### src/rtl/ad_sample_rx.sv
// Serial ADC receiver: CONVST pulse, BUSY wait, MSB-first readout, 1-cycle valid.
// Optional AD_AVG4_EN: output the mean of every 4 conversions.
module ad_sample_rx #(
  parameter int DATA_W   = 16,
  parameter int SCLK_DIV = 4,
  parameter int CONV_W   = 3,
  parameter int BUSY_TO  = 1000
) (
  input  logic              clk,
  input  logic              rst_n,
  input  logic              en,
  input  logic              ad_start,
  input  logic              err_clr,
  input  logic              adc_busy,
  input  logic              adc_sdo,
  output logic              adc_convst_n,
  output logic              adc_cs_n,
  output logic              adc_sclk,
  output logic [DATA_W-1:0] sample_data,
  output logic              sample_valid,
  output logic              overrun,
  output logic              timeout_err,
  output logic [31:0]       sample_cnt
);

  localparam int CNT_MAX = (BUSY_TO > CONV_W) ? BUSY_TO : CONV_W;
  localparam int CNT_W   = $clog2(CNT_MAX + 1);
  localparam int DIV_W   = $clog2(SCLK_DIV);
  localparam int HALF_W  = $clog2(2 * DATA_W + 2);

  typedef enum logic [2:0] {
    S_IDLE,
    S_CONV,
    S_WAIT,
    S_READ,
    S_DONE
  } state_t;

  state_t r_state;
  state_t w_next;

  logic              r_start_d;
  logic              r_busy_m;
  logic              r_busy_s;
  logic [CNT_W-1:0]  r_cnt;
  logic [DIV_W-1:0]  r_div;
  logic [HALF_W-1:0] r_half;
  logic              r_sclk;
  logic [DATA_W-1:0] r_shreg;
  logic [DATA_W-1:0] r_data;
  logic              r_valid;
  logic              r_overrun;
  logic              r_timeout;
  logic [31:0]       r_sample_cnt;

  logic w_start_rise;
  logic w_conv_end;
  logic w_busy_done;
  logic w_timeout;
  logic w_half_end;
  logic w_last_half;
  logic w_read_end;

  assign w_start_rise = ad_start & ~r_start_d;
  assign w_conv_end   = (r_state == S_CONV) &&
                        (r_cnt == CNT_W'(CONV_W - 1));
  // First two WAIT cycles still see pre-convst BUSY through the synchroniser
  assign w_busy_done  = (r_state == S_WAIT) &&
                        (r_cnt >= CNT_W'(2)) && !r_busy_s;
  assign w_timeout    = (r_state == S_WAIT) && !w_busy_done &&
                        (r_cnt == CNT_W'(BUSY_TO - 1));
  assign w_half_end   = (r_div == DIV_W'(SCLK_DIV - 1));
  assign w_last_half  = (r_half == HALF_W'(2 * DATA_W));
  assign w_read_end   = (r_state == S_READ) && w_half_end && w_last_half;

  always_ff @(posedge clk or negedge rst_n) begin
    if (!rst_n) r_state <= S_IDLE;
    else        r_state <= w_next;
  end

  always_comb begin
    w_next = r_state;
    unique case (r_state)
      S_IDLE:  if (w_start_rise && en) w_next = S_CONV;
      S_CONV:  if (w_conv_end) w_next = S_WAIT;
      S_WAIT: begin
        if (w_busy_done)    w_next = S_READ;
        else if (w_timeout) w_next = S_IDLE;
      end
      S_READ:  if (w_read_end) w_next = S_DONE;
      S_DONE:  w_next = S_IDLE;
      default: w_next = S_IDLE;
    endcase
  end

  always_ff @(posedge clk or negedge rst_n) begin
    if (!rst_n) begin
      r_start_d <= 1'b0;
      r_busy_m  <= 1'b0;
      r_busy_s  <= 1'b0;
      r_cnt     <= '0;
      r_div     <= '0;
      r_half    <= '0;
      r_sclk    <= 1'b0;
      r_shreg   <= '0;
    end else begin
      r_start_d <= ad_start;
      r_busy_m  <= adc_busy;
      r_busy_s  <= r_busy_m;
      if (w_next != r_state)
        r_cnt <= '0;
      else if (r_state == S_CONV || r_state == S_WAIT)
        r_cnt <= r_cnt + 1'b1;
      else
        r_cnt <= '0;
      if (r_state == S_READ) begin
        r_div <= w_half_end ? '0 : r_div + 1'b1;
        if (w_half_end && !w_last_half) begin
          r_half <= r_half + 1'b1;
          r_sclk <= ~r_sclk;
          if (!r_sclk)
            r_shreg <= {r_shreg[DATA_W-2:0], adc_sdo};
        end
      end else begin
        r_div  <= '0;
        r_half <= '0;
        r_sclk <= 1'b0;
      end
    end
  end

  always_ff @(posedge clk or negedge rst_n) begin
    if (!rst_n) begin
      r_overrun <= 1'b0;
      r_timeout <= 1'b0;
    end else begin
      if (w_start_rise && r_state != S_IDLE) r_overrun <= 1'b1;
      else if (err_clr)                      r_overrun <= 1'b0;
      if (w_timeout)    r_timeout <= 1'b1;
      else if (err_clr) r_timeout <= 1'b0;
    end
  end

`ifdef AD_AVG4_EN
  logic [DATA_W+1:0] r_sum;
  logic [1:0]        r_phase;
  logic [DATA_W+1:0] w_sum_nx;

  assign w_sum_nx = r_sum + {2'b00, r_shreg};

  always_ff @(posedge clk or negedge rst_n) begin
    if (!rst_n) begin
      r_sum        <= '0;
      r_phase      <= '0;
      r_data       <= '0;
      r_valid      <= 1'b0;
      r_sample_cnt <= '0;
    end else begin
      r_valid <= 1'b0;
      if (err_clr) begin
        r_sum   <= '0;
        r_phase <= '0;
      end
      // Results land on the last READ cycle so they are visible during DONE
      if (w_read_end) begin
        r_sample_cnt <= r_sample_cnt + 32'd1;
        if (r_phase == 2'd3) begin
          r_data  <= w_sum_nx[DATA_W+1:2];
          r_valid <= 1'b1;
          r_sum   <= '0;
          r_phase <= '0;
        end else begin
          r_sum   <= w_sum_nx;
          r_phase <= r_phase + 2'd1;
        end
      end
    end
  end
`else
  always_ff @(posedge clk or negedge rst_n) begin
    if (!rst_n) begin
      r_data       <= '0;
      r_valid      <= 1'b0;
      r_sample_cnt <= '0;
    end else begin
      r_valid <= 1'b0;
      // Results land on the last READ cycle so they are visible during DONE
      if (w_read_end) begin
        r_data       <= r_shreg;
        r_valid      <= 1'b1;
        r_sample_cnt <= r_sample_cnt + 32'd1;
      end
    end
  end
`endif

  assign adc_convst_n = (r_state != S_CONV);
  assign adc_cs_n     = (r_state != S_READ);
  assign adc_sclk     = r_sclk;
  assign sample_data  = r_data;
  assign sample_valid = r_valid;
  assign overrun      = r_overrun;
  assign timeout_err  = r_timeout;
  assign sample_cnt   = r_sample_cnt;

endmodule

### config.mk
export PLATFORM = asap7
export DESIGN_NAME = ad_sample_rx
export DESIGN_NICKNAME = d
export VERILOG_FILES = /design/src/rtl/ad_sample_rx.sv
export SDC_FILE = /design/constraint.sdc
export NUM_CORES = 1
export LEC_CHECK = 0
export BUFFER_PORTS_ARGS = -buffer_cell BUFx3_ASAP7_75t_R
export CORE_ASPECT_RATIO = 1.2
export CORE_UTILIZATION = 58
export CORNER = BC
export CTS_CLUSTER_DIAMETER = 15
export CTS_CLUSTER_SIZE = 10
export DETAILED_ROUTE_END_ITERATION = 6
export HOLD_SLACK_MARGIN = 3.0
export PLACE_DENSITY_LB_ADDON = 0.12
export SLEW_MARGIN = 0
export SYNTH_ARGS = -nofsm -noshare
export SYNTH_HDL_FRONTEND = slang
export SYNTH_SLANG_ARGS = --single-unit
### constraint.sdc
# times in ps, capacitances in fF
create_clock -name clk -period 290 [get_ports clk]
set_clock_uncertainty 20 [all_clocks]
set_input_delay 29 -clock clk [delete_from_list [all_inputs] [get_ports clk]]
set_output_delay 29 -clock clk [all_outputs]
set_load 2 [all_outputs]
Word level (Yosys, flattened, before mapping)

Cells that the tools add are included.
W data, S select, Z words.

$lt $le $gt $ge: 1
Eq/ne operators: 11
Reductions and logical operators: 19
Bitwise operators: 3
Muxes and demuxes: 18
Add/subtract/negate cells: 4

Operators with widths:

| cell                    | count |
|---|---|
| $add A32 B1 Y32 const B | 1 |
| $mux W10                | 2 |
| $mux W3                 | 5 |
| $mux W6                 | 2 |
| $pmux W3 S4             | 1 |
| $add A10 B1 Y10 const B | 1 |
| $eq A10 B10 Y1 const B  | 1 |
| $eq A10 B2 Y1 const B   | 1 |
| $ge A10 B2 Y1 const B   | 1 |
| $logic_and A1 B1 Y1     | 10 |
| $add A6 B1 Y6 const B   | 1 |
| $eq A3 B2 Y1 const B    | 2 |
| $eq A6 B6 Y1 const B    | 1 |
| $mux W1                 | 6 |
| $mux W2                 | 2 |
| $reduce_bool A2 Y1      | 2 |
| $eq A3 B1 Y1 const B    | 1 |
| $logic_not A1 Y1        | 3 |
| $logic_not A3 Y1        | 1 |
| $ne A3 B1 Y1 const B    | 1 |
| $ne A3 B2 Y1 const B    | 1 |
| $ne A3 B3 Y1            | 1 |
| $reduce_and A3 Y1       | 1 |
| $reduce_bool A3 Y1      | 1 |
| other kinds (6)         | 7 |

Word-level logic and storage cells: 70
Register bits after elaboration: 92
Input port bits: 7
Output and inout port bits: 54

Depth between registers and ports, before layout

Gate-level depths: netlist of run 1.

Word-level depth: 11
Depth in mapped cells: 7
Depth with buffers taken out: 6

Worst setup path before layout of run 1

OpenSTA, ideal clock, no wires.

Path type: reg-to-reg
From: register r_sample_cnt[5] (netlist: sample_cnt[5])
To: register r_sample_cnt[30] (netlist: sample_cnt[30])
Period minus slack after synthesis: 256.6 ps
Required time: 254.7 ps
Setup slack: 33.4 ps
Path buffers: 1
Data arrival time: 221.3 ps
Setup time: 15.3 ps
Cell stages (with the launch flop): 7
Path through: DFFASRHQNx1 -> OR5x1 -> OR3x1 -> OR4x2 -> BUFx6f -> OR5x1 -> XNOR2x1

Cells in the longest elaborated chain, start to end: 1

RTL lines:

| item                   | RTL line | text |
|---|---|---|
| from (decl)            | 54       | `logic [31:0] r_sample_cnt;` |
| from (signal assigned) | 191      | `r_sample_cnt <= r_sample_cnt + 32'd1;` |
| $add A32 B1 Y32        | 191      |  |

No other way between the ends.
A chain may end at the register's enable or synchronous reset.

Worst setup path in the final report of run 1

From: register r_sample_cnt[6] (netlist: sample_cnt[6])
To: register r_sample_cnt[20] (netlist: sample_cnt[20])

Same word-level chain as after synthesis.

==> flow_metrics.py, run 1 <==
metrics = {
    "sta": {
        "fin_crit_sh_pct": 94.06,
        "hold_viol": 0,
        "slew_headroom_pct": 39.76,
        "finalMaxSlewViolations": 0,
        "rsz0062_at_grt": "no",
        "hold_ws_ps": 5.297,
        "fin_tns_setup_ps": 0,
        "setup_viol": 0,
        "max_slew.worst_pin.slew_ps": 192.8,
        "max_clock_freq_ghz": 3.666,
        "fin_crit_ps": 272.8,
    },
    "detailed_routing": {
        "post_drt_wl_per_cell_um": 1.609,
        "remaining_drc_errors": 0,
        "vias_per_cell": 6.307,
        "drt_iter0_markers": 122,
        "firstDrtPassIters": 4,
        "dr_wl_m4_um": 100,
        "vias": 4131,
        "m3_length_um": 551,
        "antenna_left": 0,
        "wl_mm": 1.054,
        "m2Wirelength_um": 363,
    },
    "synth": {
        "ys.flop_type": "DFFASRHQNx1",
        "synthArstFlopShare_pct": 100.0,
        "yosysWarnings": 1,
        "ys_seq_area_share_pct": 55.22,
        "syn_area_um2": 62.48,
        "synthDominantCellAreaShare_pct": 55.22,
        "synth.avg_cell_area_um2": 0.1606,
        "synth.distinct_cells": 30,
        "yosysTopAreaCell": "DFFASRHQNx1",
        "ys_top_cells_by_area": "DFFASRHQNx1 55%, XNOR2x2 5.9%, INVx1 4.2%",
        "synth_seq_cells": 91,
        "synthCells": 389,
        "synthTopCellsByCount": "91 x DFFASRHQNx1, 60 x INVx1, 28 x NAND2x1",
        "yosysMostFrequentCell": "DFFASRHQNx1",
    },
    "setup_path": {
        "crit_fanout": 14,
        "cp_num_cells": 5,
        "r2r-end": "sample_cnt[20]",
        "crit_buf_inv": 0,
        "critPathCapture": "sample_cnt[20]",
        "crit_chain": "OR5x1 > OR3x1 > OR4x2 > OR3x4 > XNOR2x2",
        "crit_path_start": "sample_cnt[6]",
        "required_ps": 306,
        "critPathLaunchType": "flip-flop",
        "r2r_cells": 5,
        "r2r-start": "sample_cnt[6]",
        "critPathCaptureType": "flip-flop",
        "crit_type": "reg -> reg",
        "cp.arrival_ps": 289,
        "r2r_slack_ps": 17,
        "cp_top_family": "simple AND/OR/NAND/NOR gates",
        "crit_slowest_cell": "DFFASRHQNx1",
        "cpPeakStageDelay_ps": 51,
    },
    "place": {
        "gp_congestion": 0.5738,
        "placed_cells": 618,
        "detailed_place_hpwl_um": 747.4,
        "io_buffer_count": 60,
    },
    "die": {
        "die_w_um": 11.47,
        "core_area_um2": 104.0,
        "rows": 41,
        "dieArea_um2": 153.4,
        "chipHeight_um": 13.37,
        "initial_core_util_pct": 60.06,
        "io_pins": 61,
    },
    "clocking": {
        "cts_buffers": 9,
        "postCtsSetupBuffers": 0,
        "clk_latency_ps": 50,
        "tritoncts": "built",
        "h-tree-depth": 3,
        "cts.path.max_buffers": 2,
        "root_buffer": "BUFx4",
        "clk_pin_slew_ps": 19,
        "cts_sinks": 91,
    },
    "cells_and_area": {
        "drive_gt1_share_pct": 34.03,
        "fillerInstances": 545,
        "syn2layout_area_growth_pct": 23.87,
        "num_antenna_cells": 0,
        "nNetsFinal": 575,
        "final_cells": 655,
    },
    "power": {
        "ir_worst_vdd_mv": 5.406,
        "p_per_area_mw_per_mm2": 10580,
        "power_frac_clock_pct": 37.1,
        "switchingPower_uw": 287.4,
        "p_int_uw": 531.4,
        "power_uw": 818.9,
        "pwr-share-comb_pct": 23.7,
        "p_leak_nw": 39.68,
        "p_seq_share_pct": 39.3,
        "swShare_pct": 35.10,
    },
    "worst_hold_path": {
        "hold_path_class": "in -> reg",
    },
    "global_routing": {
        "overflow": 0,
        "grt_max_degree": 56,
        "grtUsageTotal_pct": 8.750,
        "grt_pass1_vias": 3899,
        "grt_pass1_wl_mm": 1.788,
    },
    "run_status": {
        "status": "complete, no violations",
    },
    "job": {
        "drv_cap": 0,
    },
}
-- power by group through the flow --
| stage | Sequential (mW) | Combinational (mW) | Clock, mW |
|---|---|---|---|
| floorplan | 0.330 | 0.154 | 0 |
| CTS | 0.322 | 0.193 | 0.306 |
| finish | 0.322 | 0.194 | 0.304 |
| global route | 0.323 | 0.204 | 0.319 |
| global placement | 0.330 | 0.184 | 0 |
| detailed placement | 0.330 | 0.185 | 0 |
-- repair_timing --
action | in CTS | in global routing
hold endpoints to repair | 61 | 0
resized for setup | 0 | 0
hold buffers | 21 | 0
-- sequential cells by signal (all words and copies together) (netlist names), 2 cells and up --
signal and flops:
sample_data 16, r_half 6, r_div 2, r_shreg 16, r_cnt 10, sample_cnt 32, r_state 3
-- cell type report --
type,instances,area (um^2),area share (%)
clock buffers,13,1.633,2.110
clock inverters,3,0.2187,0.2826
inverters,60,2.624,3.391
multi-input cells,225,24.36,31.48
flip-flops and latches,91,34.50,44.57
well taps,82,2.391,3.090
tie cells,91,3.980,5.143
repair buffers,90,7.684,9.928
-- stage by stage --
| step | instance area, um^2 | setup slack, ps | utilization [%] |
|---|---|---|---|
| 2_1_floorplan | 66.41 | 33.41 | - |
| 3_3_place_gp | 74.01 | 25.89 | 71.15 |
| 3_5_place_dp | 74.01 | 22.79 | 71.15 |
| 4_1_cts | 77.39 | 19.06 | 74.40 |
| 5_1_grt | 77.39 | 11.93 | 74.40 |
| 6_report | 77.39 | 17.22 | 74.40 |
-- layer usage --
layer  global-route usage (%)  up-vias  share of wire, %
M1                          -     1537                 -
M4                      2.598       51               9.5
M3                      18.14      258                52
M2                      19.00     2285                34
M7                          0        -                 0
M5                      3.339        0               3.7
M6                          0        0                 0
-- cell families (layout without fill, tap and decap cells) --
group	after synthesis	count (layout)	share of synthesized area, %
compound gates	51	51	9.382
other cells	1	91	0.07001
xor+xnor	32	32	8.308
buf+inv	72	166	5.718
simple gates	142	142	21.31
flops	91	91	55.22
-- worst min-delay path by stage --
| stage | from | endpoint | slack, ps | depth (start not counted) |
|---|---|---|---|---|
| finish | adc_busy | r_busy_m | 5 | 5 |
| global placement | adc_busy | r_busy_m | 9 | 1 |
| CTS | adc_busy | r_busy_m | 3 | 5 |
| global route | adc_busy | r_busy_m | 3 | 5 |
| floorplan | rst_n | adc_sclk | -8 | 0 |
| detailed placement | adc_busy | r_busy_m | 9 | 1 |
-- cell usage in the layout (no fill, tap or decap), types with 19 or more instances in the layout --
cell,Yosys,final
DFFASRHQNx1,91,91
OR3x1,26,26
AND2x2,26,26
OA21x2,19,19
NAND2x1,28,28
BUFx2,11,22
XNOR2x2,23,23
INVx1,60,60
TIEHIx1,1,91
BUFx3,0,67
-- worst register-to-register path: stages, from the launching register on --
cell	delay, ps
DFFASRHQNx1	51
OR5x1	45
OR3x1	31
OR4x2	50
OR3x4	42
XNOR2x2	21
Power figures use the tool's default switching activity.
==> inputs of run 2 (changes only) <==
Settings changed: BUFFER_PORTS_ARGS -buffer_cell BUFx3_ASAP7_75t_R to -buffer_cell BUFx2_ASAP7_75t_R.
Clock period 290 ps to 298 ps, I/O delays scaled along.
==> run 2 against run 1 <==
Cell count is the same. Global-route usage grew 0.15 points. Non-clock buffer count is the same.
==> flow_metrics.py, run 2 (synthesis results as in run 1) <==
metrics = {
    "detailed_routing": {
        "firstDrtPassIters": 3,
        "vias_per_cell": 6.304,
        "dr_wl_m4_um": 87,
        "post_drt_wl_per_cell_um": 1.615,
        "antenna_left": 0,
        "wl_mm": 1.058,
        "drt_iter0_markers": 105,
        "m3_length_um": 557,
        "m2Wirelength_um": 367,
        "vias": 4129,
        "remaining_drc_errors": 0,
    },
    "setup_path": {
        "crit_path_start": "sample_cnt[6]",
        "cpPeakStageDelay_ps": 51,
        "cp.arrival_ps": 291,
        "crit_type": "reg -> reg",
        "r2r-start": "sample_cnt[6]",
        "required_ps": 314,
        "r2r_slack_ps": 23,
        "critPathLaunchType": "flip-flop",
        "critPathCaptureType": "flip-flop",
        "crit_chain": "OR5x1 > OR3x1 > OR4x2 > OR3x4 > XNOR2x2",
        "crit_fanout": 14,
        "crit_slowest_cell": "DFFASRHQNx1",
    },
    "sta": {
        "fin_crit_ps": 275.0,
        "hold_viol": 0,
        "rsz0062_at_grt": "no",
        "setup_viol": 0,
        "slew_headroom_pct": 58.52,
        "max_slew.worst_pin.slew_ps": 132.7,
        "finalMaxSlewViolations": 0,
        "max_clock_freq_ghz": 3.636,
        "fin_tns_setup_ps": 0,
        "fin_crit_sh_pct": 92.29,
    },
    "clocking": {
        "h-tree-depth": 3,
        "cts.path.max_buffers": 2,
        "clk_latency_ps": 49,
        "root_buffer": "BUFx4",
        "tritoncts": "built",
        "ctsResizeCount": 0,
        "cts_sinks": 91,
        "clk_pin_slew_ps": 21,
        "cts_buffers": 9,
    },
    "power": {
        "ir_worst_vdd_mv": 5.238,
        "power_uw": 775.6,
        "p_per_area_mw_per_mm2": 10150,
        "p_leak_nw": 37.50,
    },
    "cells_and_area": {
        "nNetsFinal": 575,
        "syn2layout_area_growth_pct": 22.29,
        "fillerInstances": 527,
        "drive_gt1_share_pct": 34.03,
        "final_cells": 655,
        "largest_reg_flops": 32,
        "final_cell_mix": "91 x DFFASRHQNx1, 91 x TIEHIx1, 82 x BUFx2",
        "num_antenna_cells": 0,
    },
    "place": {
        "io_buffer_count": 60,
        "placed_cells": 617,
        "gp_congestion": 0.5797,
        "detailed_place_hpwl_um": 761.7,
    },
    "die": {
        "chipHeight_um": 13.37,
        "die_w_um": 11.47,
        "rows": 41,
        "core_area_um2": 104.0,
        "dieArea_um2": 153.4,
        "initial_core_util_pct": 60.06,
        "io_pins": 61,
    },
    "global_routing": {
        "grtUsageTotal_pct": 8.898,
        "grt_max_degree": 38,
        "grt_pass1_vias": 3969,
        "grt_pass1_wl_mm": 1.807,
        "overflow": 0,
    },
    "run_status": {
        "status": "complete, no violations",
    },
    "job": {
        "drv_cap": 0,
    },
    "worst_hold_path": {
        "hold_path_class": "in -> reg",
        "hp-start": "adc_busy",
    },
}
## run 2: stage by stage
stage	util [%]	hold WS [ps]	area (um^2)	setup slack, ps
global route	73.45	3.884	76.40	19.48
detailed placement	70.23	11.27	73.05	29.53
CTS	73.45	4.434	76.40	25.10
finish	73.45	5.931	76.40	22.96
global placement	70.23	10.86	73.05	33.71
floorplan	-	-7.104	66.41	41.41
## run 2: path summary, 6_finish.rpt
path                                        to  depth (start not counted)
max in group asynchronous             r_cnt[8]                          5
worst max-delay path            sample_cnt[20]                          5
worst min register to register        r_busy_s                          1
min in group asynchronous       sample_cnt[23]                          5
worst min-delay path                  r_busy_m                          5
worst max register to register  sample_cnt[20]                          5
## run 2: layout make-up
type	instances	area, um^2	share of cell area [%]
clock buffer	11	1.327	1.737
clock inverter	5	0.4228	0.5534
inverter	60	2.624	3.435
multi-input combinational	225	24.36	31.89
sequential	91	34.50	45.15
tap	82	2.391	3.130
tie	91	3.980	5.210
timing repair buffer	90	6.794	8.893
## run 2: per-layer routing
layer | vias up | part of all wire [%] | GRT usage [%]
M1 | 1538 | - | -
M7 | - | 0 | 0
M4 | 51 | 8.2 | 2.264
M5 | 0 | 4.3 | 3.985
M3 | 224 | 53 | 18.67
M6 | 0 | 0 | 0
M2 | 2316 | 35 | 18.90
## run 2: power breakdown
group | switching, mW | internal, mW | total (mW)
Combinational | 0.0952 | 0.0770 | 0.172
Sequential | 0.0299 | 0.290 | 0.320
Clock | 0.163 | 0.120 | 0.283
Total | 0.288 | 0.487 | 0.776
## run 2: critical path: cells and delay by family, from the launching register on
family                    cells  cell delay (ps)
and+or+nand+nor               4              165
DFF                           1               51
xor gates and xnor gates      1               21
## run 2: repair_timing
| item | in CTS | in global routing |
|---|---|---|
| endpoints found under the hold margin | 42 | 0 |
| hold buffers | 22 | 0 |
| setup buffers | 0 | 0 |
